==> src/rtl/mmips_pkg.sv <==
// rtl/mmips_pkg.sv - shared types and defaults for the memory arbiter
package mmips_pkg;

  localparam int DEF_ADDR_W = 32;
  localparam int DEF_DATA_W = 32;
  localparam int WAIT_CNT_W = 10;

  typedef enum logic [1:0] {
    IDLE = 2'd0,
    BUSY = 2'd1,
    DONE = 2'd2
  } arb_state_t;

  typedef enum logic {
    OWN_I = 1'b0,
    OWN_D = 1'b1
  } owner_t;

  // D wins a tie unless the caller asks for the fetch side to be preferred.
  function automatic owner_t pick_owner(input logic i_req, input logic d_req,
                                        input logic prefer_i);
    return (d_req && !(i_req && prefer_i)) ? OWN_D : OWN_I;
  endfunction

endpackage

==> src/rtl/mem_arb_timer.sv <==
// rtl/mem_arb_timer.sv - saturating BUSY-cycle counter with sticky timeout flag
// timeout is already high during the MAX_WAIT-th BUSY cycle, then held until rst.
module mem_arb_timer
  import mmips_pkg::*;
#(
  parameter int MAX_WAIT = 64
) (
  input  logic clk,
  input  logic rst,
  input  logic clear,
  input  logic run,
  output logic timeout
);

  localparam logic [WAIT_CNT_W-1:0] LIMIT    = WAIT_CNT_W'(MAX_WAIT);
  localparam logic [WAIT_CNT_W-1:0] LIMIT_M1 = WAIT_CNT_W'(MAX_WAIT - 1);

  logic [WAIT_CNT_W-1:0] count_q, count_d;
  logic                  sticky_q, sticky_d;
  logic                  hit;

  always_comb begin
    hit      = run && (count_q >= LIMIT_M1);
    count_d  = count_q;
    sticky_d = sticky_q | hit;
    if (clear) begin
      count_d = '0;
    end else if (run && (count_q != LIMIT)) begin
      count_d = count_q + WAIT_CNT_W'(1);
    end
  end

  always_ff @(posedge clk) begin
    if (rst) begin
      count_q  <= '0;
      sticky_q <= 1'b0;
    end else begin
      count_q  <= count_d;
      sticky_q <= sticky_d;
    end
  end

  assign timeout = sticky_q | hit;

endmodule

==> src/rtl/mem_arbiter.sv <==
// rtl/mem_arbiter.sv - two-port (fetch/data) arbiter onto one shared memory port
// Optional MMIPS_ARB_ROUND_ROBIN_EN: alternate grants on simultaneous requests.
module mem_arbiter
  import mmips_pkg::*;
#(
  parameter int ADDR_W   = DEF_ADDR_W,
  parameter int DATA_W   = DEF_DATA_W,
  parameter int MAX_WAIT = 64
) (
  input  logic                clk,
  input  logic                rst,
  input  logic                i_req,
  input  logic [ADDR_W-1:0]   i_addr,
  output logic [DATA_W-1:0]   i_rdata,
  output logic                i_wait,
  input  logic                d_req,
  input  logic                d_we,
  input  logic [DATA_W/8-1:0] d_be,
  input  logic [ADDR_W-1:0]   d_addr,
  input  logic [DATA_W-1:0]   d_wdata,
  output logic [DATA_W-1:0]   d_rdata,
  output logic                d_wait,
  output logic                m_req,
  output logic                m_we,
  output logic [DATA_W/8-1:0] m_be,
  output logic [ADDR_W-1:0]   m_addr,
  output logic [DATA_W-1:0]   m_wdata,
  input  logic [DATA_W-1:0]   m_rdata,
  input  logic                m_ready,
  output logic                timeout
);

  localparam int BE_W = DATA_W / 8;

  arb_state_t          state_q, state_d;
  owner_t              owner_q, owner_d;
  owner_t              grant_own;
  logic                grant;
  logic                prefer_i;
  logic                m_req_q, m_req_d;
  logic                m_we_q, m_we_d;
  logic [BE_W-1:0]     m_be_q, m_be_d;
  logic [ADDR_W-1:0]   m_addr_q, m_addr_d;
  logic [DATA_W-1:0]   m_wdata_q, m_wdata_d;
  logic [DATA_W-1:0]   i_rdata_q, i_rdata_d;
  logic [DATA_W-1:0]   d_rdata_q, d_rdata_d;

`ifdef MMIPS_ARB_ROUND_ROBIN_EN
  owner_t last_q, last_d;

  assign prefer_i = (last_q == OWN_D);

  always_ff @(posedge clk) begin
    if (rst) begin
      last_q <= OWN_I;
    end else begin
      last_q <= last_d;
    end
  end

  always_comb begin
    last_d = last_q;
    if (grant) begin
      last_d = grant_own;
    end
  end
`else
  assign prefer_i = 1'b0;
`endif

  assign grant_own = pick_owner(i_req, d_req, prefer_i);

  always_comb begin
    state_d   = state_q;
    owner_d   = owner_q;
    grant     = 1'b0;
    m_req_d   = m_req_q;
    m_we_d    = m_we_q;
    m_be_d    = m_be_q;
    m_addr_d  = m_addr_q;
    m_wdata_d = m_wdata_q;
    i_rdata_d = i_rdata_q;
    d_rdata_d = d_rdata_q;
    case (state_q)
      IDLE: begin
        if (i_req || d_req) begin
          grant   = 1'b1;
          state_d = BUSY;
          owner_d = grant_own;
          m_req_d = 1'b1;
          if (grant_own == OWN_D) begin
            m_we_d    = d_we;
            m_be_d    = d_be;
            m_addr_d  = d_addr;
            m_wdata_d = d_wdata;
          end else begin
            m_we_d    = 1'b0;
            m_be_d    = '1;
            m_addr_d  = i_addr;
            m_wdata_d = '0;
          end
        end
      end
      BUSY: begin
        // Requester inputs are deliberately not looked at here; the grant is committed.
        if (m_ready) begin
          state_d = DONE;
          m_req_d = 1'b0;
          if (owner_q == OWN_D) begin
            d_rdata_d = m_rdata;
          end else begin
            i_rdata_d = m_rdata;
          end
        end
      end
      DONE: begin
        state_d = IDLE;
      end
      default: begin
        state_d = IDLE;
        m_req_d = 1'b0;
      end
    endcase
  end

  always_ff @(posedge clk) begin
    if (rst) begin
      state_q   <= IDLE;
      owner_q   <= OWN_D;
      m_req_q   <= 1'b0;
      m_we_q    <= 1'b0;
      m_be_q    <= '0;
      m_addr_q  <= '0;
      m_wdata_q <= '0;
      i_rdata_q <= '0;
      d_rdata_q <= '0;
    end else begin
      state_q   <= state_d;
      owner_q   <= owner_d;
      m_req_q   <= m_req_d;
      m_we_q    <= m_we_d;
      m_be_q    <= m_be_d;
      m_addr_q  <= m_addr_d;
      m_wdata_q <= m_wdata_d;
      i_rdata_q <= i_rdata_d;
      d_rdata_q <= d_rdata_d;
    end
  end

  mem_arb_timer #(
    .MAX_WAIT (MAX_WAIT)
  ) u_timer (
    .clk     (clk),
    .rst     (rst),
    .clear   (grant),
    .run     (state_q == BUSY),
    .timeout (timeout)
  );

  // Wait drops for exactly the DONE cycle so the owning pipeline stage can advance.
  assign i_wait  = i_req & ~((state_q == DONE) && (owner_q == OWN_I));
  assign d_wait  = d_req & ~((state_q == DONE) && (owner_q == OWN_D));
  assign m_req   = m_req_q;
  assign m_we    = m_we_q;
  assign m_be    = m_be_q;
  assign m_addr  = m_addr_q;
  assign m_wdata = m_wdata_q;
  assign i_rdata = i_rdata_q;
  assign d_rdata = d_rdata_q;

endmodule

==> config.mk <==
export PLATFORM = asap7
export DESIGN_NAME = mem_arbiter
export DESIGN_NICKNAME = d
export VERILOG_FILES = /design/src/rtl/mmips_pkg.sv /design/src/rtl/mem_arb_timer.sv /design/src/rtl/mem_arbiter.sv
export SDC_FILE = /design/constraint.sdc
export NUM_CORES = 1
export LEC_CHECK = 0
export BUFFER_PORTS_ARGS = -buffer_cell BUFx2_ASAP7_75t_R
export CORE_AREA = 1 1 15.4 15.6
export CORNER = BC
export DETAILED_ROUTE_END_ITERATION = 8
export DIE_AREA = 0 0 16.4 16.6
export PLACE_DENSITY = 0.72
export SLEW_MARGIN = 40
export SYNTH_ARGS = -nofsm -noshare
export SYNTH_HDL_FRONTEND = slang
export SYNTH_SLANG_ARGS = --single-unit
==> constraint.sdc <==
# times in ps, capacitances in fF
create_clock -name clk -period 240 [get_ports clk]
set_clock_uncertainty 10 [all_clocks]
set_input_delay 12 -clock clk [delete_from_list [all_inputs] [get_ports clk]]
set_output_delay 12 -clock clk [all_outputs]
set_load 0.5 [all_outputs]
==> Word-level counts from Yosys, hierarchy flattened <==
Cells that the tools add are included.
{ "word_totals": {"inputBits": 138, "n_memories": 0, "rom_bits": 0, "mem_bits_rw": 0, "latch_bits": 0, "register_bits": 148, "elab_cells": 50, "output_inout_bits": 137} }
{ "classes": {"magnitude_cmp": 1, "muxes": 13, "n_shift": 0, "n_reduce_logical": 12, "n_eq_ne": 5, "mul": 0, "div_mod_pow": 0, "bitwise_logic": 7, "addsub": 1} }
{ "op_table": {"columns": ["cell", "n"], "rows": [
  ["two-way mux 32 bit", 2],
  ["adder 10 x 1 -> 10 bit (second input constant)", 1],
  ["greater-or-equal comparator 10 x 6 -> 1 bit (second input constant)", 1],
  ["inequality test 10 x 7 -> 1 bit (second input constant)", 1],
  ["AND reduction 3 bit", 3],
  ["two-way mux 1 bit", 6],
  ["logical AND 1 bit", 4],
  ["two-way mux 2 bit", 2],
  ["two-way mux 4 bit", 1],
  ["inequality test 2 bit (second input constant)", 2],
  ["inverter 1 bit", 4],
  ["one-hot mux 2 bit (2 select lines)", 1],
  ["AND reduction 2 bit", 2],
  ["one-hot mux 1 bit (3 select lines)", 1],
  ["bitwise AND 1 bit", 2],
  ["== test 2 x 1 -> 1 bit (second input constant)", 1],
  ["== test 2 bit (second input constant)", 1],
  ["logical NOT 2 bit", 1],
  ["OR reduction 2 bit", 1],
  ["logical OR 1 bit", 1],
  ["bitwise OR 1 bit", 1]
]} }

==> Logic depth before layout (Yosys ltp) <==
Gate-level depths: netlist of the first run.
{ "depth": {"word_depth": 4, "ltp_mapped": 6, "mapped_depth_nobuf": 4} }

==> Cells and area by module <==
Synthesis of the first run repeated with hierarchy kept, for this count alone.
{ "hier_totals": {"hier_cells": 734, "hier_area_um2": 93.516} }
{ "modules_own_cells": {"columns": ["module", "cells_each", "seq_area_each_um2", "area_each_um2", "n_inst"], "rows": [
  ["mem_arbiter", 681, 39.949, 86.197, 1],
  ["mem_arb_timer", 53, 3.208, 7.319, 1]
]} }

==> Least setup slack after synthesis of the first run <==
Ideal clock, no wire load.
{ "synth_path": {"path_type": "register to register", "startpoint": "reg state_q[1]", "endpoint": "reg i_rdata_q[3] (netlist: i_rdata[3])", "period_less_slack_ps": 185.3, "setup_time_ps": 15.2, "arrival_time_ps": 160.1, "required_time_ps": 214.8, "setup_slack_ps": 54.7, "n_path_buf": 2, "stages_incl_launch_ff": 7, "path_cell_list": "DFFHQNx1 INVx2 OR4x1 BUFx6f BUFx6f NAND2x1 OA211x2"} }
{ "synth_between": {"elab_chain_cells": 2} }
{ "synth_rtl": {"columns": ["element", "line", "source"], "rows": [
  ["from (decl)", "mem_arbiter.sv:35", "arb_state_t state_q, state_d;"],
  ["from (signal assigned)", "mem_arbiter.sv:138", "state_q <= state_d;"],
  ["== test 2 x 1 -> 1 bit", "mem_arbiter.sv:84", "case (state_q)"],
  ["AND reduction 3 bit (no source line)", null, null],
  ["to (signal assigned)", "mem_arbiter.sv:145", "i_rdata_q <= i_rdata_d;"],
  ["to (decl)", "mem_arbiter.sv:45", "logic [DATA_W-1:0] i_rdata_q, i_rdata_d;"]
]} }
Every way passes these cells.
A chain may end at the register's enable or synchronous reset.

==> Worst setup path in the final report of the first run <==
{ "layout_path": {"startpoint": "reg state_q[1]", "endpoint": "reg u_timer.count_q[9]"} }
{ "layout_between": {"elab_chain_cells": 3, "word_cells_on_any_way": 5, "classes_between": "eq/ne: 1; mux: 1; reduce/logical: 3"} }
{ "layout_rtl": {"columns": ["element", "line", "source"], "rows": [
  ["logical NOT 2 bit", "mem_arbiter.sv:84", null],
  ["two-way mux 1 bit", "mem_arbiter.sv:84", null],
  ["OR reduction 2 bit (no source line)", null, null],
  ["to (signal assigned)", "mem_arb_timer.sv:38", "count_q <= count_d;"],
  ["to (decl)", "mem_arb_timer.sv:18", "logic [WAIT_CNT_W-1:0] count_q, count_d;"]
]} }
Several ways; a longest one is shown, not always the timed one.

==> run metrics, run 1 <==
failing checks=hold timing, setup timing; TritonCTS buffer count=17; chip width=16.4 um; P_leak=92.3 nW; max cap viols=0; Final Net Count=1564; clk slew on worst S/H paths=13 ps; GR M4 Demand/Resource=4.41%; Mapped Cells=697; number of global-route vias before repair=7699; count of different cell masters after synthesis=27; first-pass GRT wire length=3670 um; period utilisation layout=104%; status=complete, but fails checks; via count=9519; hold path depth=3; core region area=206 um^2; M2 GRT Util=21.0%; fin crit period=250 ps; Root Buffer=BUFx4; die height=16.6 um; min-delay worst type=input pin to flip-flop; TritonCTS clock tree=built; final core utilization=74.5%; ratio of cells with drive above 1 in the final layout=64.0%; synth warn=1; Hold Vio Cnt, Final=42; H-tree lvl count=4; Worst-Margin Slew=146 ps; Non-Filler Instances=1545; Pins Over Slew Limit=0; DR vias/cell=6.16; grt total ovfl=0; Placed Cells=1039; r2r endpoint=u_timer.count_q[9]; Cell Area, Synth=91.4 um^2; Critical Path Start Type=flip-flop; GR peak layer=M2; fraction of registers with async set/reset=0%; initial drt markers=220; FP Rows=53; VDD IR max=0.00767 V; GRT Util Overall=10.3%; achievable frequency=4000 MHz; global routing usage on M3=20.3%; TritonCTS Sinks=148; Syn Area/Cell=0.131 um^2; worst setup margin=-10.1 ps; pwr dens=18000 nW/um^2; sequential area share after synthesis=47.2%; antenna-violating nets left=0; Hold Path End=owner_q; routability-driven placement congestion ratio=0.546; R2R depth=5; hold slack=-21.7 ps; post-DP HPWL=1530 um; Syn Nets=835; crit-path max FO=37; largest net degree at the start of global routing=65; CP Class=flip-flop to flip-flop; Worst-Skew Late Latency=62 ps; flops & latches, synth=148; Post-CTS Setup Repair Bufs=0; RR Startpoint=state_q[1]; Crit. End Element=flip-flop; DRC=0; Worst Path Required=286 ps; hold_sp=d_req; slew margin rel.=54.4%; Initial Util=44.5%; Clock Path Buffers=2; Top Ports=275; Routed WL=2790 um; Synth Flop Type=DFFHQNx1; drt pass-1 iters=4; crit path DAT=296 ps; flop2flop setup slack=-10 ps; WL per Instance=1.80 um; pre-CTS setup slack=5.00 ps; final setup fails=1; area grow syn2layout=67.5%; Port Buffer Count=274; die area=272 um^2; antenna cells=0
==> cell type report <==
cell class	instances	area, um^2
sequential	148	43.2
tap	106	3.09
clock buffer	23	5.58
fill	864	52.4
multi-input combinational	322	35.8
timing repair buffer	764	56.3
inverter	173	7.60
clock inverter	9	1.65
==> per-stage QoR <==
step / total power (W) / TNS, ps / cell area (um^2) / hold WS, ps
after floorplan: 0.00132 / 0 / 91.4 / 2.69
after global placement: 0.00145 / 0 / 111 / 16.3
after detailed placement: 0.00145 / 0 / 111 / 16.5
after CTS: 0.00265 / 0 / 134 / -40.2
after global routing: 0.00282 / -13.4 / 153 / -23.1
final: 0.00276 / -10.1 / 153 / -21.7
==> power breakdown <==
| group | switching, W | leakage, nW | total [W] | internal [W] |
|---|---|---|---|---|
| Combinational | 0.000228 | 61.9 | 0.000567 | 0.000339 |
| Sequential | 0.0000390 | 24.1 | 0.00106 | 0.00102 |
| Clock | 0.000434 | 6.34 | 0.00114 | 0.000703 |
==> worst max-delay path, stage by stage (launching register included) <==
cell	delay, ps
DFFHQNx1	42
BUFx3	20
OA211x2	46
NOR2x1	48
OA211x2	43
AO21x1	16
==> synth_stat cells, types with 2 or more instances <==
cell	n	area share, %
INVx1	172	8.2
DFFHQNx1	148	47
OA211x2	103	13
NAND2x1	101	9.7
AO32x1	33	4.2
AOI211x1	32	6.1
BUFx2	30	2.4
BUFx3	12	1.1
BUFx6f	11	1.8
OA21x2	11	1.2
OAI21x1	9	1.1
AND3x1	6	0.57
OR4x1	5	0.56
AND2x2	4	0.38
OR3x1	4	0.38
AO21x1	3	0.29
AND4x1	2	0.22
NOR2x1	2	0.19
==> kinds of logic (layout without fill, tap and decap cells) <==
group / after synthesis / after routing / share of synthesized area, %
buffers and inverters: 227 / 969 / 13.7
and+or+nand+nor: 128 / 128 / 12.5
DFF: 148 / 148 / 47.2
AOI/OAI and AO/OA: 193 / 193 / 26.4
xor gates and xnor gates: 1 / 1 / 0.175
==> worst max path at each step <==
stage	startpoint	endpoint	slack, ps	depth (start not counted)
4_1_cts	state_q[1]	u_timer.count_q[9]	4	5
2_1_floorplan	state_q[1]	i_rdata[3]	55	6
6_report	state_q[1]	u_timer.count_q[9]	-10	5
5_1_grt	state_q[1]	u_timer.count_q[9]	-13	5
3_5_place_dp	state_q[1]	u_timer.count_q[9]	5	5
3_3_place_gp	state_q[1]	u_timer.count_q[9]	7	5
==> metal layers <==
layer | wire length [um] | vias to the layer above
M5 | 183 | 0
M3 | 1430 | 634
M6 | 0 | 0
M7 | 0 | -
M2 | 914 | 4923
M1 | - | 3759
M4 | 263 | 203
==> timing repair <==
action / CTS / global route
endpoints found under the hold margin: 147 / 107
gates resized for setup: 0 / 0
hold buffers: 215 / 259
==> flip-flops by register name (all words and copies together), names as in the netlist <==
| signal | flops |
|---|---|
| d_rdata | 32 |
| i_rdata | 32 |
| m_addr | 32 |
| m_wdata | 32 |
| u_timer.count_q | 10 |
| m_be | 4 |
| state_q | 2 |
| m_req | 1 |
| m_we | 1 |
| owner_q | 1 |
| u_timer.sticky_q | 1 |
==> cell usage in the layout (no fill, tap or decap), drive strengths merged, types with 3 or more instances in the layout <==
| cell type | instances |
|---|---|
| OR3 | 4 |
| CKINVDC | 3 |
| OA21 | 11 |
| AOI211 | 32 |
| INV | 179 |
| AO32 | 33 |
| OA211 | 103 |
| NAND2 | 101 |
| DFFHQN | 148 |
| OR4 | 5 |
| OAI21 | 9 |
| AO21 | 3 |
| AND3 | 6 |
| BUF | 787 |
| AND2 | 5 |
Power figures use the tool's default switching activity.
==> inputs of run 2 (changes only) <==
Settings changed: REMOVE_ABC_BUFFERS from default to 1.
==> run 2 against run 1 <==
Compared with the run above:
- the flow finishes with violations (hold timing)
- non-clock buffer count down 2
- power down 5.2%
- via count down 0.13%
- routed wire length up 3.8%
- sequential share of layout area up 0.13 points
- count of clock-buffer cells in the layout down 2
- final area down 0.47%
- worst setup slack better by 11 ps
- largest cell class unchanged
- critical path type unchanged
- fmax up 4.5%
- register-to-register slack better by 11 ps
==> run metrics, run 2 (same netlist as run 1, synthesis figures left out) <==
status=complete, but fails checks (unchanged); Clock Path Buffers=2 (unchanged); first-pass GRT wire length=3760 um (was 3670 um); TritonCTS Sinks=148 (unchanged); Crit-path slowest cell=DFFHQNx1 (was NOR2x1); min-delay worst type=input pin to flip-flop (unchanged); Crit. End Element=flip-flop (unchanged); FP Rows=53 (unchanged); crit path DAT=282 ps (was 296 ps); P_leak=90.8 nW (was 92.3 nW); grt total ovfl=0 (unchanged); crit-path max FO=36 (was 37); Root Buffer=BUFx4 (unchanged); clk slew on worst S/H paths=15 ps (was 13 ps); pwr dens=17200 nW/um^2 (was 18000 nW/um^2); drt pass-1 iters=4 (unchanged); Top Ports=275 (unchanged); WL per Instance=1.88 um (was 1.80 um); Worst Path Required=283 ps (was 286 ps); post-DP HPWL=1530 um (about the same); via count=9507 (was 9519); VDD IR max=0.00821 V (was 0.00767 V); Critical Path Start Type=flip-flop (unchanged); initial drt markers=213 (was 220); slew margin rel.=68.2% (was 54.4%); length of routed M3 wiring=1480 um (was 1430 um); Port Buffer Count=274 (unchanged); Worst-Skew Late Latency=61 ps (was 62 ps); Post-CTS Setup Repair Bufs=0 (unchanged); Initial Util=44.5% (unchanged); most common cell after layout, fill and taps aside=BUFx2 (unchanged); Worst-Margin Slew=102 ps (was 146 ps); max cap viols=0 (unchanged); antenna cells=0 (unchanged); Routed WL=2890 um (was 2790 um); CP Class=flip-flop to flip-flop (unchanged); achievable frequency=4180 MHz (was 4000 MHz); DRC=0 (unchanged); die area=272 um^2 (unchanged); M2 wire length=898 um (was 914 um); Hold Vio Cnt, Final=49 (was 42); max incr delay on CP=59 ps (was 48 ps); M4 wire len=374 um (was 263 um); critical path, cell by cell=INVx2, OR4x2, BUFx3, NAND2x1, OA211x2, BUFx2 (was BUFx3, OA211x2, NOR2x1, OA211x2, AO21x1); post-layout power=0.00262 W (was 0.00276 W); failing checks=hold timing (was hold timing, setup timing); hold slack=-11.6 ps (was -21.7 ps); period utilisation layout=99.7% (was 104%); H-tree lvl count=4 (unchanged); number of global-route vias before repair=7968 (was 7699); Cell Area, Placed=111 um^2 (about the same); GRT Util Overall=10.5% (was 10.3%); largest net degree at the start of global routing=78 (was 65); routability-driven placement congestion ratio=0.565 (was 0.546); die height=16.6 um (unchanged); chip width=16.4 um (unchanged); DR vias/cell=6.16 (about the same); Final Net Count=1562 (was 1564); TritonCTS buffer count=17 (unchanged); antenna-violating nets left=0 (unchanged); TritonCTS clock tree=built (unchanged); flop2flop setup slack=0.6 ps (was -10 ps); post-layout instance area=152 um^2 (was 153 um^2); core region area=206 um^2 (unchanged); fin crit period=239 ps (was 250 ps); Pins Over Slew Limit=0 (unchanged); area grow syn2layout=66.7% (was 67.5%); commonest non-fill, non-tap cells in the layout=BUFx2, INVx1, DFFHQNx1 (unchanged); final setup fails=0 (was 1); ratio of cells with drive above 1 in the final layout=64.0% (about the same)
==> run 2: changes by cell type in the layout (fill, tap and decap cells not counted), sizes merged <==
cell,before,now
BUF,787,783
CKINVDC,3,5
==> run 2: layout make-up <==
type / count / area, um^2
inverters: 173 / 7.60
repair buffers: 762 / 56.1
clock buffers: 21 / 4.34
well taps: 106 / 3.09
multi-input cells: 322 / 35.8
fillers: 737 / 53.1
flip-flops and latches: 148 / 43.2
clock inverters: 11 / 2.29
==> run 2: stage by stage <==
| step | setup slack, ps | std cells | hold slack (ps) | TNS [ps] | util, % |
|---|---|---|---|---|---|
| 4_1_cts | 7.71 | 1284 | -39.8 | 0 | 64.9 |
| 3_3_place_gp | 31.1 | 1037 | 16.3 | 0 | 54.1 |
| 5_1_grt | -1.82 | 1543 | -13.7 | -2.39 | 74.1 |
| 6_report | 0.617 | 1543 | -11.6 | 0 | 74.1 |
| 2_1_floorplan | -64.0 | 643 | -2.74 | -5507 | - |
| 3_5_place_dp | 27.0 | 1037 | 16.5 | 0 | 54.1 |
==> run 2: path summary, 6_finish.rpt <==
path                              to          startpoint  cells after the start
hold reg to reg   u_timer.count_q[7]  u_timer.count_q[7]                      1
setup / recovery         i_rdata[27]          state_q[1]                      6
hold / removal            m_wdata[4]          d_wdata[4]                      5
setup reg to reg         i_rdata[27]          state_q[1]                      6
==> run 2: critical path: cells and delay by family (launching register included) <==
family                 cells  cell delay, ps
AO/OA/AOI/OAI              1              23
buffers and inverters      3              63
AND/OR/NAND/NOR            2              56
flip-flops                 1              59
==> run 2: where the power goes <==
group	internal (W)	total, W	switching (W)	leakage, nW
combinational	0.000342	0.000575	0.000233	61.6
clock	0.000549	0.000984	0.000434	5.18
sequential	0.00102	0.00106	0.0000400	24.1
==> run 2: metal layers <==
| metal | vias to the layer above | GRT usage (%) |
|---|---|---|
| M2 | 4794 | 21.3 |
| M3 | 783 | 20.3 |
| M7 | - | 0 |
| M5 | 2 | 4.42 |
| M4 | 173 | 5.84 |
| M6 | 0 | 0 |
| M1 | 3755 | - |
==> run 2: repair_timing <==
| item | in CTS | in global routing |
|---|---|---|
| setup endpoints to repair | 0 | 1 |
| gates resized for setup | 0 | 1 |
| hold endpoints to repair | 144 | 105 |
| hold buffers | 215 | 259 |
